Note: the PDK is modified. The flow below ran on IHP SG13G2 with a modified .lib file, in which the cells' delays, pin capacitances and power were randomly rescaled. The results are therefore not those of the original IHP SG13G2. The other PDK files (.lef, .gds, wire RC) are unchanged.

**src/rtl/itlb_ctrl.sv**
```systemverilog
// itlb_ctrl: ITLB lookup/refill controller between fetch, the CAM lines and the page-table walker
module itlb_ctrl #(
    parameter int NUM_ENTRIES = 8,
    parameter int ASID_WD     = 9,
    parameter int VPN_WD      = 20,
    localparam int IW         = $clog2(NUM_ENTRIES)
) (
    input  logic                   clk_i,
    input  logic                   rstn_i,
    input  logic                   lookup_valid_i,
    input  logic [VPN_WD-1:0]      lookup_vpn_i,
    input  logic [ASID_WD-1:0]     lookup_asid_i,
    output logic                   lookup_ready_o,
    input  logic [NUM_ENTRIES-1:0] line_hit_i,
    input  logic [NUM_ENTRIES-1:0] line_valid_i,
    output logic [VPN_WD-1:0]      line_vpn_o,
    output logic [ASID_WD-1:0]     line_asid_o,
    output logic [NUM_ENTRIES-1:0] line_we_o,
    output logic                   line_flush_o,
    output logic                   hit_o,
    output logic [IW-1:0]          hit_idx_o,
    output logic                   miss_o,
    output logic                   ptw_req_valid_o,
    input  logic                   ptw_req_ready_i,
    output logic [VPN_WD-1:0]      ptw_req_vpn_o,
    output logic [ASID_WD-1:0]     ptw_req_asid_o,
    input  logic                   ptw_rsp_valid_i,
    input  logic                   ptw_rsp_fault_i,
    output logic                   fault_o,
    input  logic                   flush_i,
    output logic                   busy_o
);
    typedef enum logic [2:0] {S_IDLE, S_REQ, S_WAIT, S_REFILL, S_DRAIN} state_e;
    state_e               state_q, state_d;
    logic [VPN_WD-1:0]    miss_vpn_q, miss_vpn_d;
    logic [ASID_WD-1:0]   miss_asid_q, miss_asid_d;
    logic [IW-1:0]        rr_q, rr_d;
    logic [IW-1:0]        hit_lsb, victim;
    logic                 in_idle, accept;

    assign in_idle         = state_q == S_IDLE;
    assign lookup_ready_o  = in_idle & ~flush_i;
    assign accept          = lookup_valid_i & lookup_ready_o;
    assign hit_o           = accept & |line_hit_i;
    assign miss_o          = accept & ~|line_hit_i;
    assign hit_idx_o       = hit_o ? hit_lsb : '0;
    assign line_vpn_o      = in_idle ? lookup_vpn_i : miss_vpn_q;
    assign line_asid_o     = in_idle ? lookup_asid_i : miss_asid_q;
    assign line_we_o       = (state_q == S_REFILL && !flush_i) ? NUM_ENTRIES'(1) << victim : '0;
    assign line_flush_o    = flush_i;
    assign ptw_req_valid_o = state_q == S_REQ;
    assign ptw_req_vpn_o   = miss_vpn_q;
    assign ptw_req_asid_o  = miss_asid_q;
    assign fault_o         = state_q == S_WAIT && ptw_rsp_valid_i && ptw_rsp_fault_i && !flush_i;
    assign busy_o          = ~in_idle;

    // lowest hitting line wins; victim is the lowest free line, else the round-robin pointer
    always_comb begin
        hit_lsb = '0;
        victim  = rr_q;
        for (int i = NUM_ENTRIES - 1; i >= 0; i--) begin
            if (line_hit_i[i]) hit_lsb = IW'(i);
            if (!line_valid_i[i]) victim = IW'(i);
        end
    end

    // next-state, miss capture and round-robin advance (only on a full-array refill)
    always_comb begin
        miss_vpn_d  = miss_o ? lookup_vpn_i : miss_vpn_q;
        miss_asid_d = miss_o ? lookup_asid_i : miss_asid_q;
        rr_d        = flush_i ? '0 : (state_q == S_REFILL && &line_valid_i) ? rr_q + 1'b1 : rr_q;
        case (state_q)
            S_IDLE:   state_d = miss_o ? S_REQ : S_IDLE;
            S_REQ:    state_d = flush_i ? (ptw_req_ready_i ? S_DRAIN : S_IDLE)
                                        : (ptw_req_ready_i ? S_WAIT : S_REQ);
            S_WAIT:   state_d = ptw_rsp_valid_i ? ((flush_i || ptw_rsp_fault_i) ? S_IDLE : S_REFILL)
                                                : (flush_i ? S_DRAIN : S_WAIT);
            S_REFILL: state_d = S_IDLE;
            S_DRAIN:  state_d = ptw_rsp_valid_i ? S_IDLE : S_DRAIN;
            default:  state_d = S_IDLE;
        endcase
    end

    // state and miss registers
    always_ff @(posedge clk_i or negedge rstn_i) begin
        if (!rstn_i) begin
            state_q     <= S_IDLE;
            miss_vpn_q  <= '0;
            miss_asid_q <= '0;
            rr_q        <= '0;
        end else begin
            state_q     <= state_d;
            miss_vpn_q  <= miss_vpn_d;
            miss_asid_q <= miss_asid_d;
            rr_q        <= rr_d;
        end
    end
endmodule

```
**config.mk**
```make
export PLATFORM = ihp-sg13g2
export DESIGN_NAME = itlb_ctrl
export DESIGN_NICKNAME = d
export VERILOG_FILES = /design/src/rtl/itlb_ctrl.sv
export SDC_FILE = /design/constraint.sdc
export NUM_CORES = 1
export LEC_CHECK = 0
export ABC_CLOCK_PERIOD_IN_PS = 5400
export BUFFER_PORTS_ARGS = -buffer_cell sg13g2_buf_2
export CAP_MARGIN = 20
export CORE_ASPECT_RATIO = 0.7
export CORE_MARGIN = 25
export CORE_UTILIZATION = 50
export DETAILED_ROUTE_END_ITERATION = 7
export GPL_TIMING_DRIVEN = 0
export LIB_FILES = /design/modified/sg13g2_stdcell_typ_1p20V_25C.lib
export PLACE_DENSITY_LB_ADDON = 0.3
export SETUP_SLACK_MARGIN = 0.1
export SYNTH_ARGS = -nofsm -noshare
export SYNTH_HDL_FRONTEND = slang
export SYNTH_SLANG_ARGS = --single-unit
```
**constraint.sdc**
```tcl
create_clock -name clk_i -period 5.4 [get_ports clk_i]
set_clock_uncertainty 0.15 [all_clocks]
set_input_delay 0.81 -clock clk_i [delete_from_list [all_inputs] [get_ports clk_i]]
set_output_delay 0.81 -clock clk_i [all_outputs]
set_load 0.01 [all_outputs]
```
**ihp-sg13g2_excerpts/config.mk**
```make
# From ihp-sg13g2/config.mk (excerpt)
# The design's config.mk overrides what is set with ?=.
export DONT_USE_CELLS += \
sg13g2_lgcp_1 \
sg13g2_sighold \
sg13g2_slgcp_1 \
sg13g2_dfrbp_2
export IO_PLACER_V ?= Metal2
export IO_PLACER_H ?= Metal3
export MIN_ROUTING_LAYER    ?= Metal2
export MAX_ROUTING_LAYER    ?= Metal5
```
**ihp-sg13g2_excerpts/tech.lef**
```lef
# From ihp-sg13g2/lef/sg13g2_tech.lef (excerpt)
LAYER Metal2
  TYPE ROUTING ;
  DIRECTION VERTICAL ;
  PITCH 0.48 ;
  WIDTH 0.20 ;
END Metal2
LAYER Metal3
  TYPE ROUTING ;
  DIRECTION HORIZONTAL ;
  PITCH 0.42 ;
  WIDTH 0.20 ;
END Metal3
LAYER Metal4
  TYPE ROUTING ;
  DIRECTION VERTICAL ;
  PITCH 0.48 ;
  WIDTH 0.20 ;
END Metal4
LAYER Metal5
  TYPE ROUTING ;
  DIRECTION HORIZONTAL ;
  PITCH 0.42 ;
  WIDTH 0.20 ;
END Metal5
# From ihp-sg13g2/lef/sg13g2_stdcell.lef (excerpt)
SITE CoreSite
  CLASS CORE ;
  SIZE 0.48 BY 3.78 ;
END CoreSite
```
**ihp-sg13g2_excerpts/setRC.tcl**
```tcl
# From ihp-sg13g2/setRC.tcl (excerpt)
# Resistance in kohm and capacitance in pF, per um of wire. Final timing uses extracted values instead.
set_layer_rc -layer Metal2 -resistance 2.53519E-03 -capacitance 1.69121E-04
set_layer_rc -layer Metal3 -resistance 1.54329E-03 -capacitance 1.82832E-04
set_layer_rc -layer Metal4 -resistance 6.31424E-04 -capacitance 1.66454E-04
set_layer_rc -layer Metal5 -resistance 6.84051E-04 -capacitance 8.57431E-05
set_wire_rc -signal -resistance 2.07259E-03 -capacitance 1.73072E-04
set_wire_rc -clock -resistance 2.48603E-03 -capacitance 1.44812E-04
```
**ihp-sg13g2_excerpts/modified/cells.lib**
```liberty
/* modified .lib (not the original values) */
/* An excerpt, not the whole library; the values are the modified ones that the flow read. Cells:
   for some kinds of gate, the type with the most total area after synthesis of run 1. It also
   covers part of the worst setup path after layout of run 1. Delay tables are given for some arcs
   of that path, cut to the rows and columns near its slews and loads. The other tables are samples,
   cut to their first index points. Other cells, attributes and tables are omitted. */
/* /design/modified/sg13g2_stdcell_typ_1p20V_25C.lib (modified) */
library (sg13g2_stdcell_typ_1p20V_25C) {
  delay_model : table_lookup;
  capacitive_load_unit (1,pf);
  leakage_power_unit : "1pW";
  time_unit : "1ns";
  voltage_unit : "1V";
  nom_voltage : 1.2;
  power_lut_template (POWER_7x7ds1) {
    variable_1 : input_transition_time;
    variable_2 : total_output_net_capacitance;
  }
  lu_table_template (TIMING_DELAY_7x7ds1) {
    variable_1 : input_net_transition;
    variable_2 : total_output_net_capacitance;
  }
  power_lut_template (passive_POWER_7x1ds1) {
    variable_1 : input_transition_time;
  }
  cell (sg13g2_a221oi_1) {
    area : 14.5152;
    cell_leakage_power : 161.013;
    pin (Y) {
      direction : "output";
      function : "!((A1*A2)+(B1*B2)+C1)";
      timing () {
        related_pin : "A1";
        timing_sense : negative_unate;
        timing_type : combinational;
        cell_rise (TIMING_DELAY_7x7ds1) {
          index_1 ("0.0186, 0.0966, 0.174");
          index_2 ("0.001, 0.0234, 0.039");
          values ( \
            "0.16766, 0.48254, 0.698526", \
            "0.212165, 0.530346, 0.746869", \
            "0.243053, 0.566382, 0.783366" \
          );
        }
      }
    }
    pin (A1) {
      direction : "input";
      capacitance : 0.00240291;
      rise_capacitance : 0.00238241;
      fall_capacitance : 0.0024234;
    }
    pin (A2) {
      direction : "input";
      capacitance : 0.002432;
      rise_capacitance : 0.00247112;
      fall_capacitance : 0.00239289;
    }
    pin (B1) {
      direction : "input";
      capacitance : 0.00236887;
      rise_capacitance : 0.00236213;
      fall_capacitance : 0.00237561;
    }
    pin (B2) {
      direction : "input";
      capacitance : 0.00244668;
      rise_capacitance : 0.00249905;
      fall_capacitance : 0.00239431;
    }
    pin (C1) {
      direction : "input";
      capacitance : 0.00231328;
      rise_capacitance : 0.00237603;
      fall_capacitance : 0.00225053;
    }
  }
  cell (sg13g2_and4_1) {
    area : 14.5152;
    cell_leakage_power : 189.886;
    pin (X) {
      direction : "output";
      function : "(A*B*C*D)";
      timing () {
        related_pin : "A";
        timing_sense : positive_unate;
        timing_type : combinational;
        cell_rise (TIMING_DELAY_7x7ds1) {
          index_1 ("0.0186, 0.0966, 0.174");
          index_2 ("0.001, 0.0234, 0.039");
          values ( \
            "0.169537, 0.293009, 0.360905", \
            "0.214351, 0.338845, 0.406621", \
            "0.250953, 0.376814, 0.445041" \
          );
        }
      }
    }
    pin (A) {
      direction : "input";
      capacitance : 0.00267784;
      rise_capacitance : 0.00266273;
      fall_capacitance : 0.00269295;
    }
    pin (B) {
      direction : "input";
      capacitance : 0.00282024;
      rise_capacitance : 0.00285919;
      fall_capacitance : 0.00278128;
    }
    pin (C) {
      direction : "input";
      capacitance : 0.00281504;
      rise_capacitance : 0.00286452;
      fall_capacitance : 0.00276557;
    }
    pin (D) {
      direction : "input";
      capacitance : 0.00282404;
      rise_capacitance : 0.00288418;
      fall_capacitance : 0.00276389;
    }
  }
  cell (sg13g2_buf_8) {
    area : 23.5872;
    cell_leakage_power : 664.982;
    pin (X) {
      direction : "output";
      function : "A";
      timing () {
        related_pin : "A";
        timing_sense : positive_unate;
        timing_type : combinational;
        cell_fall (TIMING_DELAY_7x7ds1) {
          index_1 ("0.0186, 0.0966");
          index_2 ("0.001, 0.1872, 0.312");
          values ( \
            "0.0989741, 0.201877, 0.257954", \
            "0.157311, 0.262113, 0.318285" \
          );
        }
      }
    }
    pin (A) {
      direction : "input";
      capacitance : 0.0071096;
      rise_capacitance : 0.00722835;
      fall_capacitance : 0.00699086;
    }
  }
  cell (sg13g2_dfrbpq_1) {
    area : 48.9888;
    cell_leakage_power : 627.935;
    pin (Q) {
      direction : "output";
      function : "IQ";
      timing () {
        related_pin : "CLK";
        timing_sense : non_unate;
        timing_type : rising_edge;
        cell_fall (TIMING_DELAY_7x7ds1) {
          index_1 ("0.0186, 0.0966");
          index_2 ("0.0234, 0.039");
          values ( \
            "0.401507, 0.467964", \
            "0.473958, 0.540678" \
          );
        }
      }
    }
    pin (CLK) {
      direction : "input";
      capacitance : 0.00271429;
      rise_capacitance : 0.00290996;
      fall_capacitance : 0.002486;
      internal_power () {
        rise_power (passive_POWER_7x1ds1) {
          index_1 ("0.0186, 0.0966");
          values ( \
            "0.0112677, 0.0108737" \
          );
        }
      }
    }
    pin (D) {
      direction : "input";
      capacitance : 0.00139123;
      rise_capacitance : 0.00138134;
      fall_capacitance : 0.00140113;
    }
    pin (RESET_B) {
      direction : "input";
      capacitance : 0.00498493;
      rise_capacitance : 0.00499466;
      fall_capacitance : 0.00497681;
    }
    ff (IQ,IQN) {
      clear : "RESET_B'";
      clocked_on : "CLK";
      next_state : "D";
    }
  }
  cell (sg13g2_inv_1) {
    area : 5.4432;
    cell_leakage_power : 47.2524;
    pin (Y) {
      direction : "output";
      function : "!(A)";
      timing () {
        related_pin : "A";
        timing_sense : negative_unate;
        timing_type : combinational;
        cell_rise (TIMING_DELAY_7x7ds1) {
          index_1 ("0.0966, 0.174, 0.3294");
          index_2 ("0.001, 0.0234, 0.039");
          values ( \
            "0.0629368, 0.201259, 0.2723", \
            "0.0781457, 0.254427, 0.333754", \
            "0.097091, 0.336677, 0.436734" \
          );
        }
      }
    }
    pin (A) {
      direction : "input";
      capacitance : 0.00260938;
      rise_capacitance : 0.00265647;
      fall_capacitance : 0.0025623;
    }
  }
  cell (sg13g2_mux2_1) {
    area : 18.144;
    cell_leakage_power : 219.242;
    pin (X) {
      direction : "output";
      function : "(!S*A0)+(S*A1)";
      timing () {
        related_pin : "A0";
        timing_sense : positive_unate;
        timing_type : combinational;
        cell_rise (TIMING_DELAY_7x7ds1) {
          index_1 ("0.0186, 0.0966, 0.174");
          index_2 ("0.001, 0.0234, 0.039");
          values ( \
            "0.136862, 0.2592, 0.336098", \
            "0.198384, 0.321299, 0.398364", \
            "0.240249, 0.364711, 0.442024" \
          );
        }
      }
      internal_power () {
        related_pin : "S";
        rise_power (POWER_7x7ds1) {
          index_1 ("0.0186, 0.0966");
          index_2 ("0.001, 0.0234");
          values ( \
            "0.0125259, 0.0130512", \
            "0.0123999, 0.0128985" \
          );
        }
      }
    }
    pin (A0) {
      direction : "input";
      capacitance : 0.00275274;
      rise_capacitance : 0.00279478;
      fall_capacitance : 0.0027107;
    }
    pin (A1) {
      direction : "input";
      capacitance : 0.00285576;
      rise_capacitance : 0.00289763;
      fall_capacitance : 0.0028139;
    }
    pin (S) {
      direction : "input";
      capacitance : 0.00499981;
      rise_capacitance : 0.00504562;
      fall_capacitance : 0.00495399;
    }
  }
  cell (sg13g2_nand2_1) {
    area : 7.2576;
    cell_leakage_power : 73.9335;
    pin (Y) {
      direction : "output";
      function : "!(A*B)";
    }
    pin (A) {
      direction : "input";
      capacitance : 0.00308795;
      rise_capacitance : 0.00313257;
      fall_capacitance : 0.00304332;
    }
    pin (B) {
      direction : "input";
      capacitance : 0.00318659;
      rise_capacitance : 0.00331275;
      fall_capacitance : 0.00306041;
    }
  }
  cell (sg13g2_nand3_1) {
    area : 9.072;
    pin (Y) {
      direction : "output";
      function : "!(A*B*C)";
      timing () {
        related_pin : "B";
        timing_sense : negative_unate;
        timing_type : combinational;
        cell_fall (TIMING_DELAY_7x7ds1) {
          index_1 ("0.174, 0.3294, 0.6408");
          index_2 ("0.001, 0.0234");
          values ( \
            "0.104152, 0.27498", \
            "0.129105, 0.333209", \
            "0.163683, 0.427344" \
          );
        }
      }
    }
    pin (A) {
      direction : "input";
      capacitance : 0.00308135;
      rise_capacitance : 0.00311984;
      fall_capacitance : 0.00304287;
    }
    pin (B) {
      direction : "input";
      capacitance : 0.00322015;
      rise_capacitance : 0.00333295;
      fall_capacitance : 0.00310735;
    }
    pin (C) {
      direction : "input";
      capacitance : 0.00318771;
      rise_capacitance : 0.00331727;
      fall_capacitance : 0.00305816;
    }
  }
  cell (sg13g2_nor3_1) {
    area : 9.072;
    cell_leakage_power : 58.0013;
    pin (Y) {
      direction : "output";
      function : "!(A+B+C)";
      internal_power () {
        related_pin : "C";
        rise_power (POWER_7x7ds1) {
          index_1 ("0.0186, 0.0966");
          index_2 ("0.001, 0.0234, 0.039");
          values ( \
            "0.00390589, 0.00433554, 0.00432708", \
            "0.00372839, 0.00405345, 0.00407328" \
          );
        }
      }
    }
    pin (A) {
      direction : "input";
      capacitance : 0.00249911;
      rise_capacitance : 0.00246521;
      fall_capacitance : 0.00253301;
    }
    pin (B) {
      direction : "input";
      capacitance : 0.00250848;
      rise_capacitance : 0.0025005;
      fall_capacitance : 0.00251646;
    }
    pin (C) {
      direction : "input";
      capacitance : 0.00240597;
      rise_capacitance : 0.00247023;
      fall_capacitance : 0.00234171;
    }
  }
  cell (sg13g2_nor3_2) {
    area : 16.3296;
    pin (Y) {
      direction : "output";
      function : "!(A+B+C)";
      timing () {
        related_pin : "C";
        timing_sense : negative_unate;
        timing_type : combinational;
        cell_rise (TIMING_DELAY_7x7ds1) {
          index_1 ("0.0186, 0.0966");
          index_2 ("0.001, 0.0468");
          values ( \
            "0.0907439, 0.496911", \
            "0.136274, 0.554364" \
          );
        }
      }
    }
    pin (A) {
      direction : "input";
      capacitance : 0.00478054;
      rise_capacitance : 0.00472595;
      fall_capacitance : 0.00483514;
    }
    pin (B) {
      direction : "input";
      capacitance : 0.00477399;
      rise_capacitance : 0.00477262;
      fall_capacitance : 0.00477536;
    }
    pin (C) {
      direction : "input";
      capacitance : 0.00462464;
      rise_capacitance : 0.00476681;
      fall_capacitance : 0.00448245;
    }
  }
  cell (sg13g2_o21ai_1) {
    area : 9.072;
    cell_leakage_power : 94.98;
    pin (Y) {
      direction : "output";
      function : "!((A1+A2)*B1)";
      timing () {
        related_pin : "A1";
        timing_sense : negative_unate;
        timing_type : combinational;
        cell_rise (TIMING_DELAY_7x7ds1) {
          index_1 ("0.0186, 0.0966, 0.174");
          index_2 ("0.001, 0.0234");
          values ( \
            "0.0922413, 0.308605", \
            "0.131581, 0.353324", \
            "0.15716, 0.391596" \
          );
        }
      }
    }
    pin (A1) {
      direction : "input";
      capacitance : 0.00384357;
      rise_capacitance : 0.00394917;
      fall_capacitance : 0.00373797;
    }
    pin (A2) {
      direction : "input";
      capacitance : 0.00380828;
      rise_capacitance : 0.0040214;
      fall_capacitance : 0.00359517;
    }
    pin (B1) {
      direction : "input";
      capacitance : 0.00365898;
      rise_capacitance : 0.00376157;
      fall_capacitance : 0.00355639;
    }
  }
  cell (sg13g2_or3_1) {
    area : 12.7008;
    cell_leakage_power : 73.1538;
    pin (X) {
      direction : "output";
      function : "(A+B+C)";
      timing () {
        related_pin : "A";
        timing_sense : positive_unate;
        timing_type : combinational;
        cell_fall (TIMING_DELAY_7x7ds1) {
          index_1 ("0.0966, 0.174, 0.3294");
          index_2 ("0.001, 0.0234, 0.039");
          values ( \
            "0.275154, 0.404324, 0.470079", \
            "0.307582, 0.438787, 0.50461", \
            "0.35539, 0.49214, 0.558754" \
          );
        }
      }
    }
    pin (A) {
      direction : "input";
      capacitance : 0.00280177;
      rise_capacitance : 0.00281319;
      fall_capacitance : 0.00279035;
    }
    pin (B) {
      direction : "input";
      capacitance : 0.00272984;
      rise_capacitance : 0.00276953;
      fall_capacitance : 0.00269015;
    }
    pin (C) {
      direction : "input";
      capacitance : 0.00259533;
      rise_capacitance : 0.00269934;
      fall_capacitance : 0.00249132;
    }
  }
  cell (sg13g2_xnor2_1) {
    area : 14.5152;
    cell_leakage_power : 140.232;
    pin (Y) {
      direction : "output";
      function : "!(A^B)";
      timing () {
        related_pin : "A";
        timing_sense : non_unate;
        timing_type : combinational;
        cell_rise (TIMING_DELAY_7x7ds1) {
          index_1 ("0.0186, 0.0966, 0.174");
          index_2 ("0.001, 0.0234");
          values ( \
            "0.0647314, 0.221834", \
            "0.097506, 0.260114", \
            "0.117866, 0.293177" \
          );
        }
      }
    }
    pin (A) {
      direction : "input";
      capacitance : 0.0047223;
      rise_capacitance : 0.00475018;
      fall_capacitance : 0.00469442;
    }
    pin (B) {
      direction : "input";
      capacitance : 0.00427418;
      rise_capacitance : 0.00429207;
      fall_capacitance : 0.00425629;
    }
  }
}
```
(results with the modified .lib)
* Word level (Yosys, flattened, before mapping) *
Index checks and enable logic that the tools add are counted.

word-level totals
  bits in registers = 35
  input bits = 52
  output and inout port bits = 76
  logic and storage cells = 59

operators by class
  add/sub/neg operators = 1
  equality and inequality tests = 4
  shift-type cells = 1
  multiplexer cells = 31
  bitwise gates (word level) = 6
  reductions and logical operators = 12

operators by type and width
  operator               count
  $mux W3                24
  $mux W20               1
  $pmux W3 S4            1
  $mux W9                1
  $mux W8                1
  $reduce_and A8 Y1      1
  $reduce_or A8 Y1       1
  $shl A1 B3 Y8 const A  1
  $eq A3 B2 Y1 const B   2
  $logic_and A1 B1 Y1    5
  $and A1 B1 Y1          4
  $mux W2                2
  $add A3 B1 Y3 const B  1
  $eq A3 B1 Y1 const B   1
  $eq A3 B3 Y1 const B   1
  $logic_not A3 Y1       1
  $logic_not A1 Y1       2
  $not A1 Y1             2
  $reduce_bool A2 Y1     1
  $logic_or A1 B1 Y1     1
  $mux W1                1

* Depth between registers and ports, before layout *
Gate-level depths: netlist of run 1.

  depth after elaboration = 10
  gate-level depth with buffers = 8
  gate-level depth less buffers = 4

* Least setup slack after synthesis of run 1 *
No wires, ideal clock.

  kind = input to output
  from = in line_hit_i[1]
  to = out miss_o
  data arrival time = 1,838 ps
  data required time = 4,440 ps
  setup slack = 2,602 ps
  stages on the path = 5
  path buffers = 2
  path through = nor4_1 -> nand3_1 -> buf_4 -> buf_8 -> inv_1

on the way
  word-level cells in the longest chain between the ends = 3

ends and longest elaborated chain
  element           line  source
  from (decl)       14    input logic [NUM_ENTRIES-1:0] line_hit_i,
  $reduce_or A8 Y1  45    assign miss_o = accept & ~|line_hit_i;
  $logic_not A1 Y1  45
  $and A1 B1 Y1     45
  to (decl)         22    output logic miss_o,

Every way passes these cells.

* Final worst setup path of run 1 *
  from = reg state_q[0]
  to = out miss_o

on the way
  word-level cells in the longest chain between the ends = 4

ends and longest elaborated chain
  element                 line  source
  from (decl)             34    state_e state_q, state_d;
  from (signal assigned)  92    state_q <= state_d;
  $logic_not A3 Y1        41    assign in_idle = state_q == S_IDLE;
  $and A1 B1 Y1           42    assign lookup_ready_o = in_idle & ~flush_i;
  $and A1 B1 Y1           43    assign accept = lookup_valid_i & lookup_ready_o;
  $and A1 B1 Y1           45

Every way passes these cells.

* Use of the excerpt's cells after synthesis of run 1 *
cells by type
  library cell      count  total area (um^2)
  dfrbpq_1          35     1,714.6
  mux2_1            59     1,070.5
  nor3_1            11     99.8
  buf_8             4      94.3
  nand2_1           10     72.6
  and4_1            4      58.1
  inv_1             9      49.0
  xnor2_1           3      43.5
  o21ai_1           4      36.3
  a221oi_1          2      29.0
  nand3_1           3      27.2
  or3_1             2      25.4
  nor3_2            1      16.3
  other types (14)  43     411.8
  all cells         190    3,748.5

* Slew, load and delay along the final worst setup path of run 1 *
With extracted wires. A load is pins plus wire; the timer also models wire resistance, so a delay can differ from the table's value at that load.

start of the path
  kind = register to output
  launch clock arrival = 0.3564 ns

arcs
  library cell  arc     edges       wire delay to the input (ns)  slew at the input (ns)  fanout  load (pF)  arc delay (ns)  arrival at the output (ns)
  dfrbpq_1      CLK->Q  rise->fall  0.0000                        0.0644                  7       0.0276     0.4616          0.8179
  or3_1         A->X    fall->fall  0.0003                        0.1731                  1       0.0035     0.3221          1.1403
  buf_4         A->X    fall->fall  0.0000                        0.0641                  5       0.0276     0.1613          1.3017
  nor3_2        C->Y    fall->rise  0.0001                        0.0561                  4       0.0178     0.2633          1.5651
  nand3_1       B->Y    rise->fall  0.0001                        0.2825                  1       0.0040     0.1480          1.7132
  buf_4         A->X    fall->fall  0.0000                        0.1361                  4       0.0343     0.2138          1.9270
  buf_8         A->X    fall->fall  0.0004                        0.0674                  3       0.0222     0.1473          2.0746
  buf_1         A->X    fall->fall  0.0002                        0.0395                  8       0.0547     0.2926          2.3674
  inv_1         A->Y    fall->rise  0.0011                        0.2719                  1       0.0028     0.1071          2.4756
  buf_2         A->X    rise->rise  0.0000                        0.0933                  1       0.0141     0.1761          2.6517

at the end point
  data arrival time = 2.6519 ns
  data required time = 4.4400 ns
  setup slack = 1.7881 ns

(results with the modified .lib)
==> results of run 1 <==
==> layout make-up <==
type	count	area (µm²)	share of cell area (%)
timing repair buffer	140	1250	24.2
sequential	35	1710	33.3
inverter	9	49.0	0.951
clock buffer	9	131	2.54
multi-input combinational	135	1830	35.4
clock inverter	5	27.2	0.528
buffer	11	160	3.10
==> cells by family after synthesis <==
kind of cell | Yosys count | synth area share, %
and+or+nand+nor | 62 | 15.9
muxes | 59 | 28.6
DFF | 35 | 45.7
buffers and inverters | 20 | 5.57
AOI/OAI and AO/OA | 11 | 3.10
xor gates and xnor gates | 3 | 1.16
==> critical path: cells and delay by family, from the launching register on <==
kind	cells	cell delay, ns
DFF	1	0.46
buffers and inverters	6	1.10
and+or+nand+nor	3	0.73
==> metal layers <==
metal,share of wire (%),GRT usage (%)
Metal2,52,17.7
Metal3,48,12.9
Metal4,0.71,0
Metal5,0,0
==> power by group through the flow <==
| stage | clock, mW | combinational (mW) | sequential (mW) |
|---|---|---|---|
| 2_1_floorplan | 0 | 0.0225 | 0.372 |
| 3_3_place_gp | 0 | 0.0656 | 0.371 |
| 3_5_place_dp | 0 | 0.0685 | 0.371 |
| 4_1_cts | 0.148 | 0.0688 | 0.364 |
| 5_1_grt | 0.160 | 0.0738 | 0.364 |
| 6_report | 0.145 | 0.0683 | 0.365 |
==> registers in the layout, summed over array words and instances, names as in the netlist <==
name	count
ptw_req_vpn_o	20
state_q	3
ptw_req_asid_o	9
rr_q	3
==> cells in the final DEF (no fill, tap or decap), drive strengths merged <==
cell	instances
nand2	10
or3	2
and2	3
dfrbpq	35
a221oi	2
buf	160
or2	1
mux2	59
nor4	5
a21o	1
a22oi	1
nor2b	2
nand2b	4
nor2	9
nand4	3
or4	1
a21oi	3
xnor2	3
nand3b	3
o21ai	4
inv	14
nand3	3
nor3	12
and4	4
==> how the worst max path moves through the flow <==
stage                               from      to  slack [ns]  cells after the start
detailed placement         line_hit_i[1]  miss_o        1.88                      8
finish              state_q[0]$_DFF_PN0_  miss_o        1.79                      9
global route        state_q[2]$_DFF_PN0_  miss_o        1.51                      9
global placement           line_hit_i[1]  miss_o        2.22                      7
CTS                 state_q[0]$_DFF_PN0_  miss_o        1.77                      9
floorplan                  line_hit_i[1]  miss_o        2.60                      5
==> metrics by stage <==
stage / power, mW / worst slack (ns) / hold slack, ns
5_1_grt: 0.598 / 1.51 / 0.527
3_5_place_dp: 0.440 / 1.88 / 0.442
4_1_cts: 0.581 / 1.77 / 0.483
3_3_place_gp: 0.437 / 2.22 / 0.423
2_1_floorplan: 0.395 / 2.60 / 0.393
6_report: 0.577 / 1.79 / 0.471
==> synth_stat cells, types with 4 or more instances <==
library cell   n
nand2_1       10
dfrbpq_1      35
nor2_1         9
inv_1          9
buf_8          4
and4_1         4
nor4_1         5
buf_1          5
mux2_1        59
nor3_1        11
o21ai_1        4
nand2b_1       4
==> run_results.csv, run 1 <==
group,metric,value,unit
run_status,outcome,"finished clean",
worst_setup_path,critPathLaunchType,"register",
power_and_ir_drop,sw_frac_of_total,15.4,%
sta,finalMaxSlewViolations,0,
clock_tree,post_cts_resized,0,
flow_run,max-cap-violations,0,
floorplan,coreArea,6990,µm²
yosys,yosysSeqAreaShare,45.7,%
clock_tree,clock-root-buffer,"buf_4",
final_layout,fin_util,73.7,%
min_path,min_path_type,"register to register",
yosys,synthDistinctLibCells,27,
sta,min_period_over_period,66.9,%
sta,rsz0062_at_grt,"no",
clock_tree,cts.path.max_buffers,2,
clock_tree,clk_pin_slew,0.06,ns
final_layout,fin_area,5150,µm²
placement,hpwl,9160,µm
drt,wl_metal3,5040,µm
drt,viasPerCell,5.74,
worst_setup_path,reg2reg_setup_slack,2.63,ns
worst_setup_path,worstPathCellList,"or3_1, buf_4, nor3_2, nand3_1, buf_4, buf_8, buf_1, inv_1, buf_2",
sta,setup_tns,0,ns
worst_setup_path,crit_type,"register to output pin",
global_route,grt_pass1_wl,15800,µm
final_layout,nFillCells,315,
floorplan,num_io_pins,128,
placement,routabilityCongestion,0.606,
drt,vias,1973,
clock_tree,cts_tree,"done",
sta,fin_crit,3.61,ns
global_route,grt_start_max_net_pins,9,
worst_setup_path,worstPathArrival,2.65,ns
sta,slew_headroom,77.0,%
power_and_ir_drop,power-per-cell-area,112,nW/µm²
final_layout,drive_above_1_share,41.6,%
floorplan,die_x,153,µm
global_route,grt_util_all_layers,7.55,%
sta,drv_fanout,0,
floorplan,tap_cells,0,
yosys,synth_cells,190,
yosys,synthFlopType,"dfrbpq_1",
worst_setup_path,cp_slowest_cell,"dfrbpq_1",
final_layout,syn2layout_area_growth,37.5,%
yosys,yosys-top-cells-area,"dfrbpq_1 46%, mux2_1 29%, nor3_1 2.7%",
power_and_ir_drop,pwr-share-seq,63.1,%
global_route,first_global_vias,2192,
yosys,synth_area_per_cell,19.7,µm²
drt,wl_metal4,75,µm
final_layout,n_antenna_cell,0,
floorplan,fp-row-count,18,
sta,finalHoldViolCount,0,
floorplan,die_h,122,µm
sta,worst_pin_slew,0.577,ns
clock_tree,cts_sinks,35,
worst_setup_path,r2r_end,"ptw_req_asid_o[4]$_DFFE_PN0P_",
power_and_ir_drop,p_leak,171,nW
worst_setup_path,worst_ep_required_time,4.44,ns
placement,port_buffers,127,
global_route,antenna_found_initial,0,
min_path,min_from,"rr_q[2]$_DFFE_PN0P_",
drt,metal2_length,5480,µm
clock_tree,cts_hold_buf,0,
power_and_ir_drop,combPwrFrac,11.8,%
yosys,synth_top_cell_area_share,45.7,%
final_layout,finalNetCount,393,
clock_tree,h-tree-depth,3,
min_path,min_to,"rr_q[2]$_DFFE_PN0P_",
worst_setup_path,worstRegToRegCells,8,
global_route,overflow,0,
drt,antenna_left,0,
power_and_ir_drop,peakVddDrop,1.37,mV
worst_setup_path,crit_top_cell,"buf_4",
yosys,yosys.area.top_type,"dfrbpq_1",
yosys,ys_warn_count,1,
drt,finalWirelength,10600,µm
drt,drc,0,
clock_tree,cts_setup_buffers,0,
clock_tree,insertion_delay,0.36,ns
power_and_ir_drop,p_int,0.489,mW
min_path,hold_depth,2,
yosys,ys_ff_latch,35,
floorplan,start_util,53.6,%
floorplan,fp.dieArea,18800,µm²
yosys,netlist_area,3750,µm²
worst_setup_path,regToRegStartpoint,"state_q[0]$_DFF_PN0_",
worst_setup_path,max_stage_delay,0.46,ns
placement,dp.cells,330,
worst_setup_path,critical_path.max_fanout,8,
power_and_ir_drop,p_clk_share,25.0,%
clock_tree,cts-buffers-inserted,9,
drt,drtIter0Drc,126,
sta,max_freq,277,MHz
sta,setup_viol,0,
worst_setup_path,critPathCaptureType,"output pin",
final_layout,instances_no_fill,344,
placement,dpl_cell_area,5000,µm²
drt,drtPass1Iterations,4,
yosys,syn-num-nets,242,
drt,wire_per_inst,30.8,µm
power_and_ir_drop,p_sw,0.0886,mW
(Power assumes the default switching activity.)
==> inputs of run 2 (changes only) <==
--- a/config.mk
+++ b/config.mk
@@ -5,12 +5,12 @@
 export SDC_FILE = /design/constraint.sdc
 export NUM_CORES = 1
 export LEC_CHECK = 0
-export ABC_CLOCK_PERIOD_IN_PS = 5400
+export ABC_CLOCK_PERIOD_IN_PS = 3050
 export BUFFER_PORTS_ARGS = -buffer_cell sg13g2_buf_2
 export CAP_MARGIN = 20
 export CORE_ASPECT_RATIO = 0.7
 export CORE_MARGIN = 25
-export CORE_UTILIZATION = 50
+export CORE_UTILIZATION = 42
 export DETAILED_ROUTE_END_ITERATION = 7
 export GPL_TIMING_DRIVEN = 0
 export LIB_FILES = /design/modified/sg13g2_stdcell_typ_1p20V_25C.lib
==> constraint.sdc (replaced) <==
create_clock -name clk_i -period 3.05 [get_ports clk_i]
set_clock_uncertainty 0.15 [all_clocks]
set_input_delay 0.4575 -clock clk_i [delete_from_list [all_inputs] [get_ports clk_i]]
set_output_delay 0.4575 -clock clk_i [all_outputs]
set_load 0.01 [all_outputs]
(results with the modified .lib)
==> run 2 against run 1 <==
  * Clock power rose by 81%
  * Global-route usage down 0.73 points
  * Utilization down 9.7 points
  * Count of clock-buffer cells in the layout stayed put
  * Non-clock buffer count is 14 higher
  * Final cell count is 4.1% higher
==> run_results.csv, run 2 (synthesis results as in run 1) <==
group,metric,value,unit
floorplan,coreArea,8490,µm²
sta,fin_crit,2.89,ns
floorplan,fp.dieArea,21000,µm²
drt,drtIter0Drc,86,
placement,dp.cells,330,
drt,viasPerCell,5.56,
final_layout,syn2layout_area_growth,45.0,%
power_and_ir_drop,p_sw,0.165,mW
clock_tree,clock-root-buffer,"buf_4",
sta,finalMaxSlewViolations,0,
power_and_ir_drop,total_power,1.03,mW
clock_tree,cts_tree,"done",
floorplan,die_x,163,µm
final_layout,final_common_cell,"buf_2",
floorplan,tap_cells,0,
drt,drc,0,
global_route,overflow,0,
final_layout,finalNetCount,407,
global_route,grt_util_all_layers,6.82,%
floorplan,num_io_pins,128,
power_and_ir_drop,peakVddDrop,2.01,mV
floorplan,start_util,44.1,%
clock_tree,insertion_delay,0.37,ns
sta,max_freq,346,MHz
final_layout,final_cell_mix,"127 x buf_2, 59 x mux2_1, 32 x dfrbpq_1",
clock_tree,cts.path.max_buffers,2,
drt,wire_per_inst,30.4,µm
power_and_ir_drop,p_int,0.867,mW
power_and_ir_drop,combPwrFrac,12.0,%
power_and_ir_drop,p_clk_share,25.5,%
placement,port_buffers,127,
worst_setup_path,critPathCaptureType,"output pin",
clock_tree,clk_pin_slew,0.06,ns
sta,slew_headroom,78.1,%
sta,min_period_over_period,94.6,%
floorplan,fp-row-count,20,
clock_tree,h-tree-depth,3,
global_route,grt_start_max_net_pins,9,
global_route,first_global_vias,2119,
floorplan,die_h,129,µm
worst_setup_path,worst_ep_required_time,2.44,ns
worst_setup_path,worstPathCellList,"buf_8, or3_1, buf_8, nor3_2, buf_2, nand2_2, nor4_2, buf_2",
min_path,min_path_type,"input port to register",
worst_setup_path,crit_type,"register to output pin",
final_layout,instances_no_fill,358,
drt,drtPass1Iterations,4,
worst_setup_path,worstPathArrival,2.28,ns
drt,antenna_left,0,
sta,setup_tns,0,ns
power_and_ir_drop,sw_frac_of_total,16.0,%
placement,routabilityCongestion,0.590,
placement,hpwl,9020,µm
sta,whs,0.206,ns
worst_setup_path,critPathLaunchType,"register",
final_layout,n_antenna_cell,0,
placement,place_worst_setup_slack,0.171,ns
final_layout,largest_reg_flops,20,
power_and_ir_drop,p_leak,263,nW
flow_run,max-cap-violations,0,
worst_setup_path,cp_slowest_cell,"dfrbpq_2",
sta,rsz0062_at_grt,"yes",
worst_setup_path,critical_path.max_fanout,5,
clock_tree,cts_sinks,35,
drt,vias,1989,
sta,drv_fanout,0,
sta,setup_viol,0,
drt,finalWirelength,10900,µm
clock_tree,cts-buffers-inserted,9,
sta,finalHoldViolCount,0,
clock_tree,cts_hold_buf,0,
global_route,antenna_found_initial,0,
run_status,outcome,"finished clean",
power_and_ir_drop,power-per-cell-area,190,nW/µm²
final_layout,nFillCells,449,
sta,setup_slack,0.164,ns
global_route,grt_pass1_wl,15300,µm
sta,worst_pin_slew,0.549,ns
worst_setup_path,max_stage_delay,0.38,ns
power_and_ir_drop,pwr-share-seq,62.5,%
final_layout,drive_above_1_share,43.9,%
run 2: path summary, 6_finish.rpt:
path | from | endpoint | slack (ns) | depth (start not counted)
setup / recovery | state_q[1]$_DFF_PN0_ | hit_idx_o[1] | 0.16 | 8
hold / removal | ptw_req_ready_i | state_q[2]$_DFF_PN0_ | 0.21 | 3
max in group asynchronous | rstn_i | ptw_req_asid_o[7]$_DFFE_PN0P_ | 1.47 | 3
hold reg to reg | rr_q[2]$_DFFE_PN0P_ | rr_q[2]$_DFFE_PN0P_ | 0.47 | 2
min in group asynchronous | rstn_i | state_q[1]$_DFF_PN0_ | 0.60 | 2
setup reg to reg | state_q[1]$_DFF_PN0_ | ptw_req_vpn_o[12]$_DFFE_PN0P_ | 0.32 | 10
run 2: metal layers:
| metal | track usage, % | wire, µm | vias to the layer above |
|---|---|---|---|
| Metal5 | 0 | 0 | - |
| Metal4 | 0 | 46 | 0 |
| Metal3 | 12.0 | 5360 | 19 |
| Metal2 | 15.7 | 5480 | 924 |
| Metal1 | - | - | 1046 |
run 2: final cells by class:
| type | count | area (µm²) | share of cell area, % |
|---|---|---|---|
| Buffer | 11 | 200 | 3.67 |
| Multi-Input combinational cell | 135 | 1850 | 34.0 |
| Sequential cell | 35 | 1720 | 31.7 |
| Inverter | 9 | 54.4 | 1.00 |
| Timing Repair Buffer | 154 | 1460 | 26.8 |
| Clock inverter | 5 | 27.2 | 0.501 |
| Clock buffer | 9 | 131 | 2.40 |
run 2: critical path, delay by kind of cell (launching register included):
family / cells / cell delay [ns]
buffers and inverters: 4 / 0.75
DFF: 1 / 0.38
and+or+nand+nor: 4 / 0.78
run 2: what timing repair did:
action / in CTS / in global routing
endpoints found under the hold margin: 0 / 0
gates cloned: 0 / 0
pin swaps: 1 / 2
setup buffers: 2 / 12
setup endpoints to repair: 24 / 41
gates resized for setup: 9 / 20
run 2: power groups by stage:
stage	registers (mW)	logic, mW	clock network [mW]
4_1_cts	0.645	0.122	0.267
5_1_grt	0.645	0.134	0.288
2_1_floorplan	0.659	0.0398	0
3_3_place_gp	0.657	0.116	0
3_5_place_dp	0.657	0.121	0
6_report	0.645	0.124	0.263
run 2: metrics by stage:
| stage | util [%] | area [µm²] |
|---|---|---|
| final | 64.0 | 5430 |
| after global routing | 64.0 | 5430 |
| after CTS | 61.2 | 5200 |
| after detailed placement | 58.8 | 5000 |
| after global placement | 57.7 | 4900 |
| after floorplan | - | 3750 |
==> inputs of run 3 (changes only) <==
--- a/config.mk
+++ b/config.mk
@@ -5,17 +5,19 @@
 export SDC_FILE = /design/constraint.sdc
 export NUM_CORES = 1
 export LEC_CHECK = 0
+export ABC_AREA = 1
 export ABC_CLOCK_PERIOD_IN_PS = 3050
 export BUFFER_PORTS_ARGS = -buffer_cell sg13g2_buf_2
 export CAP_MARGIN = 20
 export CORE_ASPECT_RATIO = 0.7
 export CORE_MARGIN = 25
-export CORE_UTILIZATION = 42
+export CORE_UTILIZATION = 40
 export DETAILED_ROUTE_END_ITERATION = 7
 export GPL_TIMING_DRIVEN = 0
 export LIB_FILES = /design/modified/sg13g2_stdcell_typ_1p20V_25C.lib
 export PLACE_DENSITY_LB_ADDON = 0.3
 export SETUP_SLACK_MARGIN = 0.1
+export SLEW_MARGIN = 20
 export SYNTH_ARGS = -nofsm -noshare
 export SYNTH_HDL_FRONTEND = slang
 export SYNTH_SLANG_ARGS = --single-unit
(results with the modified .lib)
==> run 3 against run 2 <==
  * Fmax grew 4.7%
  * Critical path depth grew 4
  * Via count grew 19%
  * Utilization shrank 6.2 points
  * Critical path type is now input port to output pin
  * Critical endpoint is now miss_o
  * Largest power group unchanged
==> run_results.csv, run 3 <==
group,metric,value,unit
run_status,outcome,"finished clean",
clock_tree,clock-root-buffer,"buf_4",
power_and_ir_drop,power-per-cell-area,193,nW/µm²
final_layout,final_common_cell,"buf_2",
yosys,yosysMostFrequentCell,"nand2_1",
sta,rsz0062_at_grt,"no",
yosys,ys_warn_count,1,
drt,viasPerCell,5.08,
final_layout,multi_input_area,1620,µm²
placement,port_buffers,127,
sta,drv_fanout,0,
sta,fin_crit,2.76,ns
final_layout,nFillCells,567,
drt,finalWirelength,11600,µm
min_path,min_path_type,"input port to register",
clock_tree,cts_hold_buf,0,
clock_tree,clk_pin_slew,0.06,ns
sta,setup_tns,0,ns
global_route,antenna_found_initial,0,
worst_setup_path,cp_slowest_cell,"buf_1",
clock_tree,insertion_delay,0.37,ns
final_layout,regArea,1720,µm²
clock_tree,cts-buffers-inserted,9,
sta,finalMaxSlewViolations,0,
sta,min_period_over_period,90.3,%
clock_tree,cts.path.max_buffers,2,
global_route,grt_util_all_layers,6.92,%
yosys,synth_area_per_cell,12.8,µm²
floorplan,fp.dieArea,22300,µm²
worst_setup_path,critPathLaunchType,"input port",
drt,wire_per_inst,24.9,µm
final_layout,instances_no_fill,464,
final_layout,largest_reg_flops,20,
sta,setup_viol,0,
drt,drc,0,
final_layout,n_antenna_cell,0,
global_route,grt_start_max_net_pins,9,
yosys,synth_top_cell_area_share,44.0,%
clock_tree,h-tree-depth,3,
drt,drtPass1Iterations,4,
worst_setup_path,worstPathArrival,2.15,ns
yosys,synthDistinctLibCells,20,
floorplan,die_h,133,µm
drt,drtIter0Drc,141,
worst_setup_path,crit_top_cell,"buf_2",
drt,antenna_left,0,
sta,finalHoldViolCount,0,
clock_tree,cts_tree,"done",
global_route,first_global_vias,2500,
placement,routabilityCongestion,0.585,
floorplan,num_io_pins,128,
yosys,yosys-top-cells-area,"dfrbpq_1 44%, nand2_1 15%, o21ai_1 15%",
power_and_ir_drop,peakVddDrop,3.81,mV
yosys,syn-num-nets,357,
sta,slew_headroom,85.4,%
final_layout,final_cell_mix,"129 x buf_2, 82 x nand2_1, 65 x o21ai_1",
yosys,yosysSeqAreaShare,44.0,%
sta,max_freq,363,MHz
flow_run,max-cap-violations,0,
floorplan,coreArea,9300,µm²
worst_setup_path,crit_type,"input port to output pin",
power_and_ir_drop,total_power,1.04,mW
global_route,grt_pass1_wl,17100,µm
worst_setup_path,worstPathCellList,"buf_2, inv_8, buf_2, nand4_1, inv_2, nand2_2, inv_2, nand2_2, buf_8, buf_1, inv_1, buf_2",
final_layout,syn2layout_area_growth,37.7,%
floorplan,die_x,168,µm
worst_setup_path,max_stage_delay,0.26,ns
yosys,ys_ff_latch,35,
placement,hpwl,9930,µm
yosys,netlist_top_cells_count,"82 x nand2_1, 65 x o21ai_1, 58 x inv_1, 35 x dfrbpq_1, 16 x nand3_1",
floorplan,start_util,41.9,%
yosys,synthFlopType,"dfrbpq_1",
yosys,netlist_area,3900,µm²
worst_setup_path,worst_ep_required_time,2.44,ns
drt,vias,2359,
power_and_ir_drop,p_leak,311,nW
floorplan,fp-row-count,21,
global_route,overflow,0,
worst_setup_path,critPathCaptureType,"output pin",
sta,worst_pin_slew,0.365,ns
placement,dp.cells,450,
clock_tree,cts_sinks,35,
final_layout,finalNetCount,513,
worst_setup_path,critical_path.max_fanout,8,
floorplan,tap_cells,0,
yosys,synth_cells,305,
yosys,yosys.area.top_type,"dfrbpq_1",
final_layout,drive_above_1_share,34.7,%
## run 3: cell count changes after synthesis, sizes merged, moves of 3 or more
cell    before  now
nand2       10   84
nand4        3    6
nand2b       4    8
and2         3    0
nor3        12    1
and4         4    0
nand3        3   16
buf         11   14
nor4         5    1
o21ai        4   65
mux2        59    0
a21oi        3    0
inv          9   64
## run 3: critical path: cells and delay by family
kind                   cells  cell delay, ns
buffers and inverters      9            1.30
AND/OR/NAND/NOR            3            0.39
## run 3: per-stage QoR
step	setup slack (ns)	instance area [µm²]	utilization, %	hold slack [ns]
2_1_floorplan	1.15	3900	-	0.367
3_3_place_gp	0.778	5050	54.3	0.376
3_5_place_dp	0.153	5180	55.7	0.384
4_1_cts	0.145	5360	57.7	0.235
5_1_grt	0.131	5370	57.8	0.225
6_report	0.294	5370	57.8	0.246
## run 3: kinds of logic after synthesis
logic type      after synthesis  synth area share, %
xor+xnor                      1                0.372
buf+inv                      78                 14.5
flops                        35                 44.0
compound gates               66                 15.4
simple gates                125                 25.7
## run 3: layout make-up
cell class | count | area share [%]
Timing Repair Buffer | 146 | 24.4
Clock buffer | 9 | 2.43
Clock inverter | 5 | 0.507
Inverter | 64 | 6.89
Buffer | 13 | 3.68
Sequential cell | 35 | 32.0
Multi-Input combinational cell | 192 | 30.1
## run 3: final timing paths
check                                                 to                          from  cells after the start  slack [ns]
max                                               miss_o                       flush_i                     12        0.29
min                                 state_q[0]$_DFF_PN0_               ptw_req_ready_i                      3        0.25
max reg2reg                ptw_req_vpn_o[13]$_DFFE_PN0P_          state_q[0]$_DFF_PN0_                      9        0.91
min reg2reg                 ptw_req_vpn_o[8]$_DFFE_PN0P_  ptw_req_vpn_o[8]$_DFFE_PN0P_                      2        0.42
max in group asynchronous   ptw_req_vpn_o[1]$_DFFE_PN0P_                        rstn_i                      3        1.49
min in group asynchronous           state_q[2]$_DFF_PN0_                        rstn_i                      1        0.26
## run 3: timing repair
action / 4_1_cts / 5_1_grt
resized for setup: 6 / 2
setup buffers: 0 / 1
endpoints found under the setup margin: 8 / 11
pin swaps: 0 / 1
## run 3: where the power goes
group / switching (mW) / internal, mW / total [mW]
Sequential: 0.00622 / 0.646 / 0.652
Clock: 0.106 / 0.153 / 0.259
Combinational: 0.0593 / 0.0669 / 0.126
## run 3: per-layer routing
metal / GRT usage [%] / share of wire (%) / routed length [µm] / up-vias
Metal5: 0 / 0.035 / 4 / -
Metal1: - / - / - / 1299
Metal4: 0 / 0.29 / 34 / 2
Metal2: 15.3 / 49 / 5630 / 1041
Metal3: 12.6 / 51 / 5890 / 17
